### src/rtl/wbwalker_master_if.sv
// Wishbone link between the LED-walker initiator and the walker's slave port.
// Initiator-driven signals carry o_ prefixes; slave-driven ones carry i_.
interface wbwalker_master_if;
  logic       o_cyc;
  logic       o_stb;
  logic       o_we;
  logic       o_addr;
  logic [5:0] o_data;
  logic       i_stall;
  logic       i_ack;
  logic [5:0] i_data;

  modport master (
    output o_cyc, o_stb, o_we, o_addr, o_data,
    input  i_stall, i_ack, i_data
  );

  modport slave (
    input  o_cyc, o_stb, o_we, o_addr, o_data,
    output i_stall, i_ack, i_data
  );
endinterface

### src/rtl/wbwalker_master.sv
// Wishbone initiator: one write (walk start, data = seq) then one read of the LED register per request.
// CYC/STB one cycle after a request; STB holds under stall; any bus state lasting TIMEOUT cycles aborts.
module wbwalker_master #(
  parameter int PERIOD  = 1000,
  parameter int TIMEOUT = 15
) (
  input  logic                    i_clk,
  input  logic                    i_reset,
  input  logic                    i_trigger,
  output logic                    o_busy,
  output logic                    o_err,
  output logic [5:0]              o_rdata,
  wbwalker_master_if.master       wb
);

  localparam int TMR_W = (PERIOD > 2) ? $clog2(PERIOD) : 1;
  localparam int TMO_W = (TIMEOUT > 2) ? $clog2(TIMEOUT) : 1;
  localparam logic [TMR_W-1:0] TMR_INIT = TMR_W'(PERIOD - 1);
  localparam logic [TMO_W-1:0] TMO_LAST = TMO_W'(TIMEOUT - 1);

  typedef enum logic [2:0] {
    IDLE,
    WR_REQ,
    WR_ACK,
    RD_REQ,
    RD_ACK
  } state_e;

  state_e           state_q, state_d;
  logic [TMR_W-1:0] timer_q;
  logic [TMO_W-1:0] tmo_q;
  logic [5:0]       seq_q;
  logic             pend_q;
  logic             err_q;
  logic [5:0]       rdata_q;
  logic             cyc_q;
  logic             stb_q;
  logic             we_q;
  logic [5:0]       data_q;
  logic             busy_q;

  logic tick;
  logic timeout;
  logic enter_wr;

  assign tick = (timer_q == '0);

  // A state change always wins over the timeout in the same cycle.
  always_comb begin
    state_d = state_q;
    unique case (state_q)
      IDLE:    if (pend_q || tick || i_trigger) state_d = WR_REQ;
      WR_REQ:  if (!wb.i_stall)                 state_d = WR_ACK;
      WR_ACK:  if (wb.i_ack)                    state_d = RD_REQ;
      RD_REQ:  if (!wb.i_stall)                 state_d = RD_ACK;
      RD_ACK:  if (wb.i_ack)                    state_d = IDLE;
      default:                                  state_d = IDLE;
    endcase
    timeout = (state_q != IDLE) && (state_d == state_q) && (tmo_q == TMO_LAST);
    if (timeout) state_d = IDLE;
  end

  assign enter_wr = (state_q == IDLE) && (state_d == WR_REQ);

  always_ff @(posedge i_clk) begin
    if (i_reset) begin
      state_q <= IDLE;
      timer_q <= TMR_INIT;
      tmo_q   <= '0;
      seq_q   <= '0;
      pend_q  <= 1'b0;
      err_q   <= 1'b0;
      rdata_q <= '0;
      cyc_q   <= 1'b0;
      stb_q   <= 1'b0;
      we_q    <= 1'b0;
      data_q  <= '0;
      busy_q  <= 1'b0;
    end else begin
      state_q <= state_d;
      timer_q <= tick ? TMR_INIT : timer_q - 1'b1;
      // Requests arriving while busy collapse into this single flag.
      pend_q  <= enter_wr ? 1'b0 : (pend_q | tick | i_trigger);

      if ((state_q == IDLE) || (state_d != state_q)) tmo_q <= '0;
      else                                           tmo_q <= tmo_q + 1'b1;

      // Bus outputs are decoded from the next state so they appear registered.
      cyc_q  <= (state_d != IDLE);
      busy_q <= (state_d != IDLE);
      stb_q  <= (state_d == WR_REQ) || (state_d == RD_REQ);
      we_q   <= (state_d == WR_REQ);

      if (enter_wr) begin
        data_q <= seq_q;
        err_q  <= 1'b0;
      end
      if (timeout) err_q <= 1'b1;
      if ((state_q == WR_REQ) && (state_d == WR_ACK)) seq_q <= seq_q + 6'd1;
      if ((state_q == RD_ACK) && wb.i_ack) rdata_q <= wb.i_data;
    end
  end

  assign wb.o_cyc  = cyc_q;
  assign wb.o_stb  = stb_q;
  assign wb.o_we   = we_q;
  assign wb.o_addr = 1'b0;
  assign wb.o_data = data_q;
  assign o_busy    = busy_q;
  assign o_err     = err_q;
  assign o_rdata   = rdata_q;

endmodule

### src/flat_wrapper.sv
// flat-port wrapper written by rule: the top's interface ports become plain ports
module wbwalker_master_flat 
#(
  parameter int PERIOD  = 1000,
  parameter int TIMEOUT = 15
)
  (i_clk, i_reset, i_trigger, o_busy, o_err, o_rdata, wb_o_cyc, wb_o_stb, wb_o_we, wb_o_addr, wb_o_data, wb_i_stall, wb_i_ack, wb_i_data);
  wbwalker_master_if wb_i ();
  input  logic i_clk;
  input  logic i_reset;
  input  logic i_trigger;
  output logic o_busy;
  output logic o_err;
  output logic [5:0] o_rdata;
  output wire logic [$bits(wb_i.o_cyc)-1:0] wb_o_cyc;
  output wire logic [$bits(wb_i.o_stb)-1:0] wb_o_stb;
  output wire logic [$bits(wb_i.o_we)-1:0] wb_o_we;
  output wire logic [$bits(wb_i.o_addr)-1:0] wb_o_addr;
  output wire logic [$bits(wb_i.o_data)-1:0] wb_o_data;
  input wire logic [$bits(wb_i.i_stall)-1:0] wb_i_stall;
  input wire logic [$bits(wb_i.i_ack)-1:0] wb_i_ack;
  input wire logic [$bits(wb_i.i_data)-1:0] wb_i_data;
  assign wb_o_cyc = wb_i.o_cyc;
  assign wb_o_stb = wb_i.o_stb;
  assign wb_o_we = wb_i.o_we;
  assign wb_o_addr = wb_i.o_addr;
  assign wb_o_data = wb_i.o_data;
  assign wb_i.i_stall = wb_i_stall;
  assign wb_i.i_ack = wb_i_ack;
  assign wb_i.i_data = wb_i_data;
  wbwalker_master #(.PERIOD(PERIOD), .TIMEOUT(TIMEOUT)) u_core (.i_clk(i_clk), .i_reset(i_reset), .i_trigger(i_trigger), .o_busy(o_busy), .o_err(o_err), .o_rdata(o_rdata), .wb(wb_i));
endmodule
### config.mk
export PLATFORM = asap7
export DESIGN_NAME = wbwalker_master_flat
export DESIGN_NICKNAME = d
export VERILOG_FILES = /design/src/rtl/wbwalker_master_if.sv /design/src/rtl/wbwalker_master.sv /design/src/flat_wrapper.sv
export SDC_FILE = /design/constraint.sdc
export NUM_CORES = 1
export LEC_CHECK = 0
export BUFFER_PORTS_ARGS = -buffer_cell BUFx2_ASAP7_75t_R
export CAP_MARGIN = 25
export CORE_MARGIN = 2
export CORE_UTILIZATION = 27
export CORNER = BC
export CTS_BUF_LIST = BUFx8_ASAP7_75t_R
export CTS_CLUSTER_DIAMETER = 25
export DETAILED_ROUTE_END_ITERATION = 6
export PLACE_DENSITY_LB_ADDON = 0.12
export SYNTH_ARGS = -nofsm -noshare
export SYNTH_HDL_FRONTEND = slang
export SYNTH_SLANG_ARGS = --single-unit
### constraint.sdc
# times in ps, capacitances in fF
create_clock -name i_clk -period 560 [get_ports i_clk]
set_clock_uncertainty 5 [all_clocks]
set_input_delay 56 -clock i_clk [delete_from_list [all_inputs] [get_ports i_clk]]
set_output_delay 56 -clock i_clk [all_outputs]
set_load 1 [all_outputs]
# Yosys cells after proc, flatten, opt, wreduce, memory -nomap -nowiden

Cells that the tools add are included.

Flip-flop bits (word level): 40
Input bits: 11
Word-level logic and storage cells: 52

Bitwise logic cells: 2
$add $sub $neg: 3
Mux-type cells: 9
Reduce and logical (&&, ||, !) cells: 17
Eq/ne operators: 10

Operators with widths:

| kind                                                | number |
|---|---|
| 2-to-1 mux 3 bit                                    | 6 |
| case mux 3 bit (5 select lines)                     | 1 |
| equality test 3 x 2 -> 1 bit, second input constant | 4 |
| zero test 10 bit                                    | 1 |
| subtractor 10 x 1 -> 10 bit, second input constant  | 1 |
| adder 6 x 1 -> 6 bit, second input constant         | 1 |
| equality test 3 x 1 -> 1 bit, second input constant | 2 |
| nonzero test 3 bit                                  | 2 |
| OR reduction 2 bit                                  | 3 |
| logical AND 1 bit                                   | 5 |
| adder 4 x 1 -> 4 bit, second input constant         | 1 |
| equality test 4 bit, second input constant          | 1 |
| logical OR 1 bit                                    | 4 |
| equality test 3 bit                                 | 1 |
| equality test 3 bit, second input constant          | 1 |
| zero test 3 bit                                     | 1 |
| != test 3 bit                                       | 1 |
| 2-to-1 mux 1 bit                                    | 2 |
| OR 1 bit                                            | 2 |
| nonzero test 2 bit                                  | 1 |

# Longest topological paths before layout

Gate-level depths: netlist (run 1).

Depth after elaboration: 13
Gate-level depth with buffers: 7
Mapped depth without buffers: 5

# Least setup slack after synthesis (run 1)

Ideal clock, no wire load.

Kind: input -> register
From: in wb_i_stall
To: reg u_core.seq_q[5]
Data arrival time: 189.6 ps
Data required time: 540.0 ps
Setup slack: 350.3 ps
Stages on the path: 6
Path through: OR2x2 > BUFx6f > OR5x1 > OR3x1 > XOR2x2 > AND2x2

Word-level cells in the longest chain between the ends: 8
Elaborated cells between the ends (all ways): 9
Those cells by class: eq/ne (2); mux (4); reduce/logical (3)

Ends and longest elaborated chain:

| item                                       | RTL line                                     | RTL |
|---|---|---|
| start: declaration                         | flat_wrapper.sv:20                           | `input wire logic [$bits(wb_i.i_stall)-1:0] wb_i_stall;` |
| 2-to-1 mux 3 bit, on equally long branches | wbwalker_master.sv:55, wbwalker_master.sv:53 |  |
| case mux 3 bit (5 select lines) (*)        | wbwalker_master.sv:51                        | `unique case (state_q)` |
| equality test 3 bit                        | wbwalker_master.sv:59                        | `timeout = (state_q != IDLE) && (state_d == state_q) && (tmo_q == TMO_LAST);` |
| logical AND 1 bit (2 in a row)             | wbwalker_master.sv:59                        |  |
| 2-to-1 mux 3 bit (*)                       | wbwalker_master.sv:60                        | `if (timeout) state_d = IDLE;` |
| equality test 3 x 2 -> 1 bit (*)           | wbwalker_master.sv:99                        | `if ((state_q == WR_REQ) && (state_d == WR_ACK)) seq_q <= seq_q + 6'd1;` |
| logical AND 1 bit (*)                      | wbwalker_master.sv:99                        |  |
| end signal: assignment                     | wbwalker_master.sv:99                        |  |
| end: declaration                           | wbwalker_master.sv:32                        | `logic [5:0] seq_q;` |

Every way passes the cells marked *; elsewhere a longest branch is shown, timed or not.
A chain may end at the register's enable or synchronous reset.

# Worst setup path after layout (run 1)

From: reg u_core.state_q[0]
To: reg u_core.seq_q[5]

Word-level cells in the longest chain between the ends: 8
Elaborated cells between the ends (all ways): 18
Those cells by class: eq/ne (6); mux (7); reduce/logical (5)

Ends and longest elaborated chain:

| item                                              | RTL line              | RTL |
|---|---|---|
| start: declaration                                | wbwalker_master.sv:29 | `state_e state_q, state_d;` |
| start signal: assignment                          | wbwalker_master.sv:80 | `state_q <= state_d;` |
| equality test 3 bit, or another cell as far along | wbwalker_master.sv:51 |  |
| case mux 3 bit (5 select lines)                   | wbwalker_master.sv:51 |  |
| equality test 3 bit                               | wbwalker_master.sv:59 |  |
| logical AND 1 bit (2 in a row)                    | wbwalker_master.sv:59 |  |
| 2-to-1 mux 3 bit                                  | wbwalker_master.sv:60 |  |
| equality test 3 x 2 -> 1 bit                      | wbwalker_master.sv:99 |  |
| logical AND 1 bit (*)                             | wbwalker_master.sv:99 |  |

Marks and branches as above.

==> metrics.md, run 1 <==
| Metric | Value |
|---|---|
| Req. time, crit path | 584 ps |
| Remaining DRCs | 0 |
| Combinational group share of total power | 14.6% |
| Ant diodes | 0 |
| Synth warnings | 1 |
| Length of the first detailed-routing pass in iterations | 3 |
| DRT iter0 DRCs | 24 |
| Post-Route Utilization | 32.14% |
| Crit Path Category | reg2reg |
| CTS max path bufs | 2 |
| CTS buffer count | 5 |
| Area of the core | 96.58 um^2 |
| Netlist cell types | 29 |
| Rel. slew slack | 57.73% |
| Total grt overflow | 0 |
| Net switching power | 61.44 uW |
| Clk sinks | 39 |
| Skew-Pair Late Insertion Delay | 37 ps |
| CTS H-tree lvls | 2 |
| Reg area | 11.37 um^2 |
| Max incr delay on CP | 59 ps |
| Setup crit start kind | flop |
| Area of the multi-input gates | 13.49 um^2 |
| Internal | 173.6 uW |
| CP cell instances | OR2x2 -> OR5x1 -> OR3x1 -> XOR2x2 -> AND2x2 |
| Placed Area | 29.93 um^2 |
| Synth Register Bits | 39 |
| Most frequent cells in the layout | DFFHQNx1 (39), BUFx2 (27), NAND2x1 (23), INVx1 (22), OA211x2 (14) |
| Peak Freq | 4.608 GHz |
| Sequential power share | 49.9% |
| Clock Power Share | 35.5% |
| Leakage | 18.73 nW |
| Ratio of final minimum period to clock period | 38.75% |
| Row count | 36 |
| Cts hold-fix bufs | 0 |
| Largest net degree at the start of global routing | 28 |
| Horiz. Die Dim | 14.00 um |
| Slew @ Worst Pin | 135.3 ps |
| Via count | 1,658 |
| Critical-path maximum fanout | 9 |
| Min-delay worst type | in2reg |
| WL final | 472 um |
| Synthesized area per cell | 0.1364 um^2 |
| WL per Instance | 1.611 um |
| Outcome | complete, no violations |
| Max-cap violations | 0 |
| GPL Wtd Cong | 0.5201 |
| Slew Limit Fails | 0 |
| RSZ-0062 raised after global routing | no |
| Worst Path Arrival | 241 ps |
| Dpl hpwl | 352.8 um |
| # IOs | 29 |
| Post-Layout Inst Area | 31.04 um^2 |
| Die area | 196.1 um^2 |
| Clock Pin Slew Worst Setup and Hold Paths | 13 ps |
| Vias in the first global route | 1,586 |
| Hold Violations, Final | 0 |
| Fin crit period | 217.0 ps |
| First-pass GRT wire length | 767 um |
| Register area share after synthesis | 42.09% |
| Syn_nets | 209 |
| Post-synthesis cell count | 198 |
| # setup viols final | 0 |
| Fillers | 465 |
| Antenna viol nets, final | 0 |
| CTS root buffer | BUFx8 |
| Cell area after synthesis | 27.02 um^2 |
| CTS tree | built |
| Layout area overhead | 14.89% |
| CP max stage cell | DFFHQNx1 |
| Chip Height | 14.00 um |
| Sw frac | 26.14% |
| Critical Path Sink Type | flop |
| GRT Util Overall | 3.051% |
| Nets | 231 |
| Port buffer count | 27 |
| Postcts setup bufs | 0 |
| Commonest non-fill, non-tap cell in the layout | DFFHQNx1 |
| Initial Utilization | 27.97% |
| Max VDD drop | 0.001722 V |
| Setup TNS | 0 ps |
| P per Cell Area | 7574 nW/um^2 |
| Post_cts resized | 0 |
| Share of cells above drive strength 1 | 39.82% |
| Vias/cell | 5.659 |
worst paths after layout:
check	startpoint	to	slack, ps	depth (start not counted)
hold reg to reg	u_core.tmo_q[0]	u_core.tmo_q[0]	44	1
setup reg to reg	u_core.state_q[0]	u_core.seq_q[5]	343	5
hold / removal	i_reset	u_core.o_err	31	2
setup / recovery	u_core.state_q[0]	u_core.seq_q[5]	343	5
sequential cells by signal, indices dropped and copies added, names as in the netlist, 3 cells and up:
register / flops
u_core.wb.o_data: 6
u_core.state_q: 3
u_core.timer_q: 10
u_core.seq_q: 6
u_core.tmo_q: 4
u_core.o_rdata: 6
final cells by class:
cell class	count	area share (%)
clock buffers	5	2.818
inverters	22	3.100
well taps	72	6.764
flip-flops and latches	39	36.64
multi-input cells	124	43.45
repair buffers	27	6.341
clock inverters	3	0.7515
tie cells	1	0.1409
stage by stage:
stage / hold slack (ps) / power [mW] / std cells / setup slack, ps
after detailed placement: 43.92 / 0.1556 / 285 / 333.8
after global placement: 44.01 / 0.1557 / 285 / 334.1
after CTS: 30.81 / 0.2381 / 293 / 342.1
final: 30.79 / 0.2351 / 293 / 343.0
after floorplan: 41.28 / 0.1500 / 198 / 350.3
after global routing: 31.91 / 0.2423 / 293 / 332.6
critical path, delay by kind of cell (launching register included):
| kind | cells | cell delay, ps |
|---|---|---|
| xor+xnor | 1 | 25 |
| flops | 1 | 59 |
| simple gates | 4 | 118 |
per-layer routing:
| metal | up-vias | GRT usage, % | routed length (um) |
|---|---|---|---|
| M7 | - | 0 | 0 |
| M2 | 878 | 7.579 | 232 |
| M6 | 0 | 0 | 0 |
| M3 | 58 | 4.929 | 192 |
| M5 | 0 | 1.091 | 14 |
| M4 | 12 | 1.489 | 33 |
| M1 | 710 | - | - |
cell usage after synthesis:
cell type,count,area share [%]
AND3x1,9,2.9
BUFx4f,1,0.43
OA31x2,3,2.4
OR3x2,2,0.76
OR3x4,2,0.97
OA21x2,5,1.9
OR3x1,7,2.3
BUFx3,1,0.32
AND4x2,2,0.86
OR2x2,4,1.3
TIELOx1,1,0.16
DFFHQNx1,39,42
OA211x2,14,6.0
AO211x2,1,0.86
AND4x1,8,3.0
XOR2x2,9,5.3
OAI21x1,5,2.2
NAND2x1,23,7.4
INVx1,22,3.6
AO21x1,5,1.6
BUFx6f,3,1.6
XNOR2x2,2,1.2
NOR2x1,4,1.3
AOI21x1,5,2.2
AOI22x1,2,1.1
OR2x4,1,0.43
AND2x2,8,2.6
BUFx2,7,1.9
OR5x1,3,1.3
cell families (layout without fill, tap and decap cells):
family / after synthesis / count (layout) / share of synthesized area [%]
simple gates: 73 / 73 / 25.15
compound gates: 40 / 40 / 18.24
other cells: 1 / 1 / 0.1619
flops: 39 / 39 / 42.09
xor+xnor: 11 / 11 / 6.530
buf+inv: 34 / 57 / 7.825
power by group through the flow:
stage / logic [mW] / registers, mW / clock network, mW
floorplan: 0.0313 / 0.119 / 0
global placement: 0.0349 / 0.121 / 0
detailed placement: 0.0349 / 0.121 / 0
CTS: 0.0350 / 0.117 / 0.0857
global route: 0.0367 / 0.118 / 0.0881
finish: 0.0343 / 0.117 / 0.0835
No activity file was read; power rests on OpenSTA's default activity.
==> inputs of run 2 (changes only) <==
==> constraint.sdc (replaced) <==
# times in ps, capacitances in fF
create_clock -name i_clk -period 224 [get_ports i_clk]
set_clock_uncertainty 5 [all_clocks]
set_input_delay 22.4 -clock i_clk [delete_from_list [all_inputs] [get_ports i_clk]]
set_output_delay 22.4 -clock i_clk [all_outputs]
set_load 1 [all_outputs]
==> metrics.md, run 2 (same netlist as run 1, synthesis figures left out) <==
| Metric | Value |
|---|---|
| Max incr delay on CP | 53 ps (-6 ps) |
| CP cell instances | BUFx3 -> INVx1 -> OA21x2 -> AO211x2 -> OA31x2 -> AND4x1 |
| Horiz. Die Dim | 14.00 um (unchanged) |
| Fin crit period | 196.0 ps (-20.94 ps) |
| GRT Util Overall | 3.044% (-0.0071 points) |
| Initial Utilization | 27.97% (unchanged) |
| Clock Power Share | 37.3% (+1.8 points) |
| Setup crit start kind | flop |
| M4 WL post-DR | 30 um (-9.1%) |
| CTS H-tree lvls | 2 (unchanged) |
| Clk sinks | 39 (unchanged) |
| Max reg flops | 10 (unchanged) |
| Most frequent cells in the layout | DFFHQNx1 (39), BUFx2 (32), NAND2x1 (23), INVx1 (22), OA211x2 (14) |
| Min-delay worst type | in2reg |
| Peak Freq | 5.101 GHz (+11%) |
| Layout area overhead | 19.21% |
| Clock Pin Slew Worst Setup and Hold Paths | 13 ps (about the same) |
| Rel. slew slack | 66.63% (+8.9 points) |
| Skew-Pair Late Insertion Delay | 37 ps (about the same) |
| Max VDD drop | 0.004191 V (+140%) |
| Setup slack, reg-to-reg | 28 ps (-315 ps) |
| Post_cts resized | 0 (unchanged) |
| Commonest non-fill, non-tap cell in the layout | DFFHQNx1 |
| P per Cell Area | 19,070 nW/um^2 (+150%) |
| Die area | 196.1 um^2 (unchanged) |
| Critical-path maximum fanout | 7 (-2) |
| Largest net degree at the start of global routing | 24 (-14%) |
| Share of cells above drive strength 1 | 42.92% (+3.1 points) |
| Fillers | 456 (-1.9%) |
| WL per Instance | 1.567 um (-2.7%) |
| CP max stage cell | DFFHQNx1 |
| Req. time, crit path | 248 ps (-336 ps) |
| CTS max path bufs | 2 (unchanged) |
| Placed Area | 30.60 um^2 (+2.2%) |
| Via count | 1,680 (+1.3%) |
| Hold Violations, Final | 0 (unchanged) |
| Combinational group share of total power | 15.7% (+1.1 points) |
| RSZ-0062 raised after global routing | no |
| GPL Wtd Cong | 0.5396 (+3.7%) |
| Dpl hpwl | 361 um (+2.3%) |
| Sequential power share | 47.0% (-2.9 points) |
| Net switching power | 156.5 uW (+150%) |
| Slew Limit Fails | 0 (unchanged) |
| Vias/cell | 5.508 (-2.7%) |
| Chip Height | 14.00 um (unchanged) |
| Ratio of final minimum period to clock period | 87.52% (+49 points) |
| M2 WL | 229 um (-1.3%) |
| Crit Path Category | reg2reg |
| CTS root buffer | BUFx8 |
| Area of the core | 96.58 um^2 (unchanged) |
| # setup viols final | 0 (unchanged) |
| Critical Path Sink Type | flop |
| Length of the first detailed-routing pass in iterations | 3 (unchanged) |
| Slew @ Worst Pin | 106.8 ps (-28.46 ps) |
| # IOs | 29 (unchanged) |
| Total grt overflow | 0 (unchanged) |
| Post-Layout Inst Area | 32.21 um^2 (+3.8%) |
| CTS buffer count | 5 (unchanged) |
| Nets | 243 (+5.2%) |
| Largest register by flop count | u_core.timer_q |
| WL final | 478 um (+1.3%) |
| Leakage | 19.99 nW (+6.7%) |
| Vias in the first global route | 1,617 (+2.0%) |
| Ant diodes | 0 (unchanged) |
| Port buffer count | 27 (unchanged) |
| Row count | 36 (unchanged) |
| CTS tree | built |
| Antenna viol nets, final | 0 (unchanged) |
| Max-cap violations | 0 (unchanged) |
| Remaining DRCs | 0 (unchanged) |
| Worst Path Arrival | 220 ps (-21 ps) |
| Outcome | complete, no violations |
| Sw frac | 25.49% (-0.65 points) |
| DRT iter0 DRCs | 63 (+160%) |
| Setup TNS | 0 ps (unchanged) |
| M3 wire length | 206 um (+7.3%) |
| Internal | 457.6 uW (+160%) |
| First-pass GRT wire length | 781 um (+1.8%) |
-- run 2: cell count changes in the layout (fill, tap and decap cells not counted) --
cell,change
BUFx6f,+1
BUFx3,+6
BUFx8,+1
INVx5,+1
BUFx2,+5
INVx3,-2
-- run 2: power groups by stage --
| stage | clock [mW] | sequential, mW | combinational [mW] |
|---|---|---|---|
| 2_1_floorplan | 0 | 0.297 | 0.0783 |
| 4_1_cts | 0.233 | 0.289 | 0.0965 |
| 5_1_grt | 0.241 | 0.289 | 0.103 |
| 6_report | 0.229 | 0.289 | 0.0962 |
| 3_3_place_gp | 0 | 0.297 | 0.0957 |
| 3_5_place_dp | 0 | 0.297 | 0.0956 |
-- run 2: layer usage --
metal,vias to the layer above,part of all wire (%),track usage (%)
M7,-,0,0
M6,0,0,0
M5,0,2.3,0.9885
M4,13,6.3,1.308
M3,50,43,5.375
M2,883,48,7.272
M1,734,-,-
-- run 2: worst max-delay path: cells and delay by family, from the launching register on --
| kind | cells | cell delay [ps] |
|---|---|---|
| buffers and inverters | 2 | 41 |
| AOI/OAI and AO/OA | 3 | 66 |
| and+or+nand+nor | 1 | 22 |
| DFF | 1 | 53 |
-- run 2: final cells by class --
cell class,count,area (um^2),share of cell area [%]
multi-input combinational,124,13.49,41.87
sequential,39,11.37,35.31
timing repair buffer,39,3.003,9.325
tap,72,2.100,6.519
clock buffer,6,1.050,3.259
inverter,22,0.9623,2.988
clock inverter,2,0.1895,0.5885
tie,1,0.04374,0.1358
-- run 2: repair_timing --
item                       in CTS  in global routing
setup endpoints to repair       0                  0
setup buffers                   0                  0
hold endpoints to repair        2                  3
hold buffers                    2                  3
-- run 2: final timing paths --
kind                           from                end  cells past startpoint
setup / recovery  u_core.state_q[2]    u_core.tmo_q[2]                      6
hold / removal         wb_i_data[0]  u_core.o_rdata[0]                      2
setup reg to reg  u_core.state_q[2]    u_core.tmo_q[2]                      6
hold reg to reg     u_core.tmo_q[0]    u_core.tmo_q[0]                      1
-- run 2: through the flow --
stage	worst slack [ps]	cells	utilization [%]	hold slack (ps)	power, mW
final	27.95	305	33.35	1.431	0.6142
after global routing	19.92	305	33.35	0.06696	0.6327
after CTS	28.02	302	33.12	0.08742	0.6181
after detailed placement	22.89	292	31.69	36.09	0.3927
after global placement	22.90	292	31.69	36.23	0.3930
after floorplan	14.86	198	-	28.48	0.3750
==> inputs of run 3 (changes only) <==
--- a/config.mk
+++ b/config.mk
@@ -5,6 +5,7 @@
 export SDC_FILE = /design/constraint.sdc
 export NUM_CORES = 1
 export LEC_CHECK = 0
+export ABC_AREA = 1
 export BUFFER_PORTS_ARGS = -buffer_cell BUFx2_ASAP7_75t_R
 export CAP_MARGIN = 25
 export CORE_MARGIN = 2
==> metrics.md, run 3 <==
| Metric | Value |
|---|---|
| Outcome | complete, no violations |
| Peak Freq | 4.985 GHz (-2.3%) |
| Slew @ Worst Pin | 70.52 ps (-36.27 ps) |
| Setup crit start kind | flop |
| Net switching power | 156.7 uW (about the same) |
| Synthesized area per cell | 0.1283 um^2 (-6.0%) |
| # IOs | 29 (unchanged) |
| Slew Limit Fails | 0 (unchanged) |
| CP cell instances | NAND2x1 -> NOR2x1 -> NAND3x2 -> AOI21x1 -> OAI21x1 -> AND2x2 -> OAI21x1 -> NOR3x1 |
| Largest net degree at the start of global routing | 17 (-29%) |
| Commonest non-fill, non-tap cell in the layout | DFFHQNx1 |
| Area leader, netlist | DFFHQNx1 |
| M4 WL post-DR | 29 um (-3.3%) |
| M2 WL | 193 um (-16%) |
| Length of the first detailed-routing pass in iterations | 2 (-1) |
| CTS tree | built |
| Setup TNS | 0 ps (unchanged) |
| M3 wire length | 205 um (-0.49%) |
| Total grt overflow | 0 (unchanged) |
| Synth Register Bits | 39 (unchanged) |
| Skew-Pair Late Insertion Delay | 37 ps (about the same) |
| Critical R2R Launch | u_core.timer_q[4] |
| Antenna viol nets, final | 0 (unchanged) |
| Internal | 474.3 uW (+3.6%) |
| WL per Instance | 1.441 um (-8.1%) |
| Cell repeated most along the worst path | OAI21x1 |
| Min-delay worst type | in2reg |
| GPL Wtd Cong | 0.5213 (-3.4%) |
| Via count | 1,624 (-3.3%) |
| Worst Path Arrival | 221 ps (about the same) |
| First-pass GRT wire length | 743 um (-4.9%) |
| Hold Violations, Final | 0 (unchanged) |
| Cell area after synthesis | 26.17 um^2 (-3.1%) |
| P per Cell Area | 19,930 nW/um^2 (+4.5%) |
| Critical path origin | u_core.timer_q[4] |
| Synth area leaders | DFFHQNx1 (43%), OA21x2 (8.6%), NOR2x1 (7.0%) |
| Sequential power share | 46.1% (-0.9 points) |
| Vias in the first global route | 1,634 (+1.1%) |
| Most frequent cells in the layout | DFFHQNx1 (39), INVx1 (35), BUFx2 (29), OA21x2 (22), NOR2x1 (21) |
| Placed insts | 301 (+3.1%) |
| Netlist cell types | 25 (-14%) |
| Max VDD drop | 0.004972 V (+19%) |
| Initial Utilization | 28.33% (+0.36 points) |
| Remaining DRCs | 0 (unchanged) |
| CTS root buffer | BUFx8 |
| Area of the core | 92.36 um^2 (-4.4%) |
| Synth warnings | 1 (unchanged) |
| CTS buffer count | 5 (unchanged) |
| WL final | 448 um (-6.3%) |
| Hold Path Origin | wb_i_data[5] |
| Combinational group share of total power | 17.0% (+1.3 points) |
| Die area | 191.7 um^2 (-2.2%) |
| Register area share after synthesis | 43.45% (+1.4 points) |
| Critical-path maximum fanout | 4 (-3) |
| Leakage | 19.06 nW (-4.6%) |
| Layout Cells excl Fill | 311 (+2.0%) |
| Rel. slew slack | 77.96% (+11 points) |
| Sw frac | 24.83% (-0.66 points) |
| CP max stage cell | DFFHQNx1 |
| GRT Util Overall | 3.008% (-0.036 points) |
| Ant diodes | 0 (unchanged) |
| Vias/cell | 5.222 (-5.2%) |
| Port buffer count | 27 (unchanged) |
| Async set-reset flop share out of synthesis | 0% (unchanged) |
| Horiz. Die Dim | 13.85 um (-1.1%) |
| Area share of the largest cell type after synthesis | 43.45% (+1.4 points) |
| Share of cells above drive strength 1 | 39.83% (-3.1 points) |
| RSZ-0062 raised after global routing | no |
| CTS H-tree lvls | 2 (unchanged) |
| Chip Height | 13.85 um (-1.1%) |
| Clock Pin Slew Worst Setup and Hold Paths | 12 ps (about the same) |
| Max reg flops | 10 (unchanged) |
| Max-cap violations | 0 (unchanged) |
| Dpl hpwl | 344.8 um (-4.5%) |
| Row count | 35 (-2.8%) |
| CTS max path bufs | 2 (unchanged) |
| Fin crit period | 200.6 ps (+4.564 ps) |
| Syn_nets | 215 (+2.9%) |
| Crit Path Category | reg2reg |
| Most frequent cell after synthesis | DFFHQNx1 |
| Post-synthesis cell count | 204 (+3.0%) |
| Ratio of final minimum period to clock period | 89.56% (+2.0 points) |
| Synth cell count leaders | DFFHQNx1 (39), INVx1 (34), OA21x2 (22), NOR2x1 (21), AND2x2 (15) |
| Layout area overhead | 21.00% |
| Largest register by flop count | u_core.timer_q |
| Max incr delay on CP | 46 ps (-7 ps) |
| Clk sinks | 39 (unchanged) |
| # setup viols final | 0 (unchanged) |
| Critical Path Sink Type | flop |
| DRT iter0 DRCs | 29 (-54%) |
| Req. time, crit path | 245 ps (-3 ps) |
| CP bufs+invs | 0 (-2) |
| Worst path top cell family by delay | simple AND/OR/NAND/NOR gates |
| Clock Power Share | 36.9% (-0.4 points) |
| Final hold slack | 1.377 ps (-0.05431 ps) |
| Nets | 251 (+3.3%) |
| Synth Flop Type | DFFHQNx1 |
| Post_cts resized | 0 (unchanged) |
==> run 3: cell count changes after synthesis, moves of 4 or more <==
cell / previous run / this run
AND4x1: 8 / 0
OR3x1: 7 / 1
XOR2x2: 9 / 2
NOR3x1: 0 / 4
INVx1: 22 / 34
AND3x1: 9 / 5
NOR2x1: 4 / 21
OA211x2: 14 / 6
NAND2x1: 23 / 14
OA21x2: 5 / 22
AND2x2: 8 / 15
==> run 3: through the flow <==
step / total power, mW / worst slack, ps / cell area [um^2] / utilization [%]
floorplan: 0.3810 / 14.89 / 26.17 / -
global placement: 0.4085 / 16.25 / 30.25 / 32.75
detailed placement: 0.4079 / 16.41 / 30.25 / 32.75
finish: 0.6310 / 23.39 / 31.67 / 34.29
global route: 0.6503 / 11.27 / 31.67 / 34.29
CTS: 0.6373 / 22.68 / 31.52 / 34.13
==> run 3: path summary, 6_finish.rpt <==
kind / end / slack, ps / cells past startpoint
max: u_core.tmo_q[1] / 23 / 8
max reg2reg: u_core.tmo_q[1] / 23 / 8
min: u_core.o_rdata[5] / 1 / 2
min reg2reg: u_core.timer_q[9] / 30 / 1
==> run 3: final cells by class <==
cell class                 instances  area, um^2
fill                             483       60.70
multi-input combinational        122       12.70
sequential                        39       11.37
timing repair buffer              35       2.639
tap                               70       2.041
inverter                          36       1.604
clock buffer                       7       1.225
clock inverter                     1     0.04374
tie                                1     0.04374
==> run 3: cell families (layout without fill, tap and decap cells) <==
family / Yosys count / count (layout) / share of synthesized area [%]
simple gates: 68 / 68 / 25.24
compound gates: 50 / 50 / 20.84
buf+inv: 42 / 79 / 7.855
flops: 39 / 39 / 43.45
xor+xnor: 4 / 4 / 2.451
other cells: 1 / 1 / 0.1671
==> run 3: worst register-to-register path, delay by kind of cell (launching register included) <==
kind               cells  stage delay (ps)
AOI/OAI and AO/OA      3               53
DFF                    1               46
and+or+nand+nor        5               86
==> run 3: power groups by stage <==
| stage | clock (mW) | sequential [mW] | combinational (mW) |
|---|---|---|---|
| after floorplan | 0 | 0.300 | 0.0812 |
| after global placement | 0 | 0.299 | 0.109 |
| after detailed placement | 0 | 0.299 | 0.109 |
| after CTS | 0.237 | 0.291 | 0.109 |
| after global routing | 0.244 | 0.291 | 0.115 |
| final | 0.233 | 0.291 | 0.108 |
==> run 3: repair_timing <==
item | 4_1_cts | 5_1_grt
hold buffers | 0 | 2
setup buffers | 0 | 0
hold endpoints to repair | 0 | 2
==> run 3: metal layers <==
metal  global-route usage [%]  part of all wire (%)  vias up
M7                          0                     0        -
M6                          0                     0        0
M5                      1.336                   4.2        0
M1                          -                     -      713
M3                      5.554                    46       47
M4                      1.510                   6.5       23
M2                      6.372                    43      841
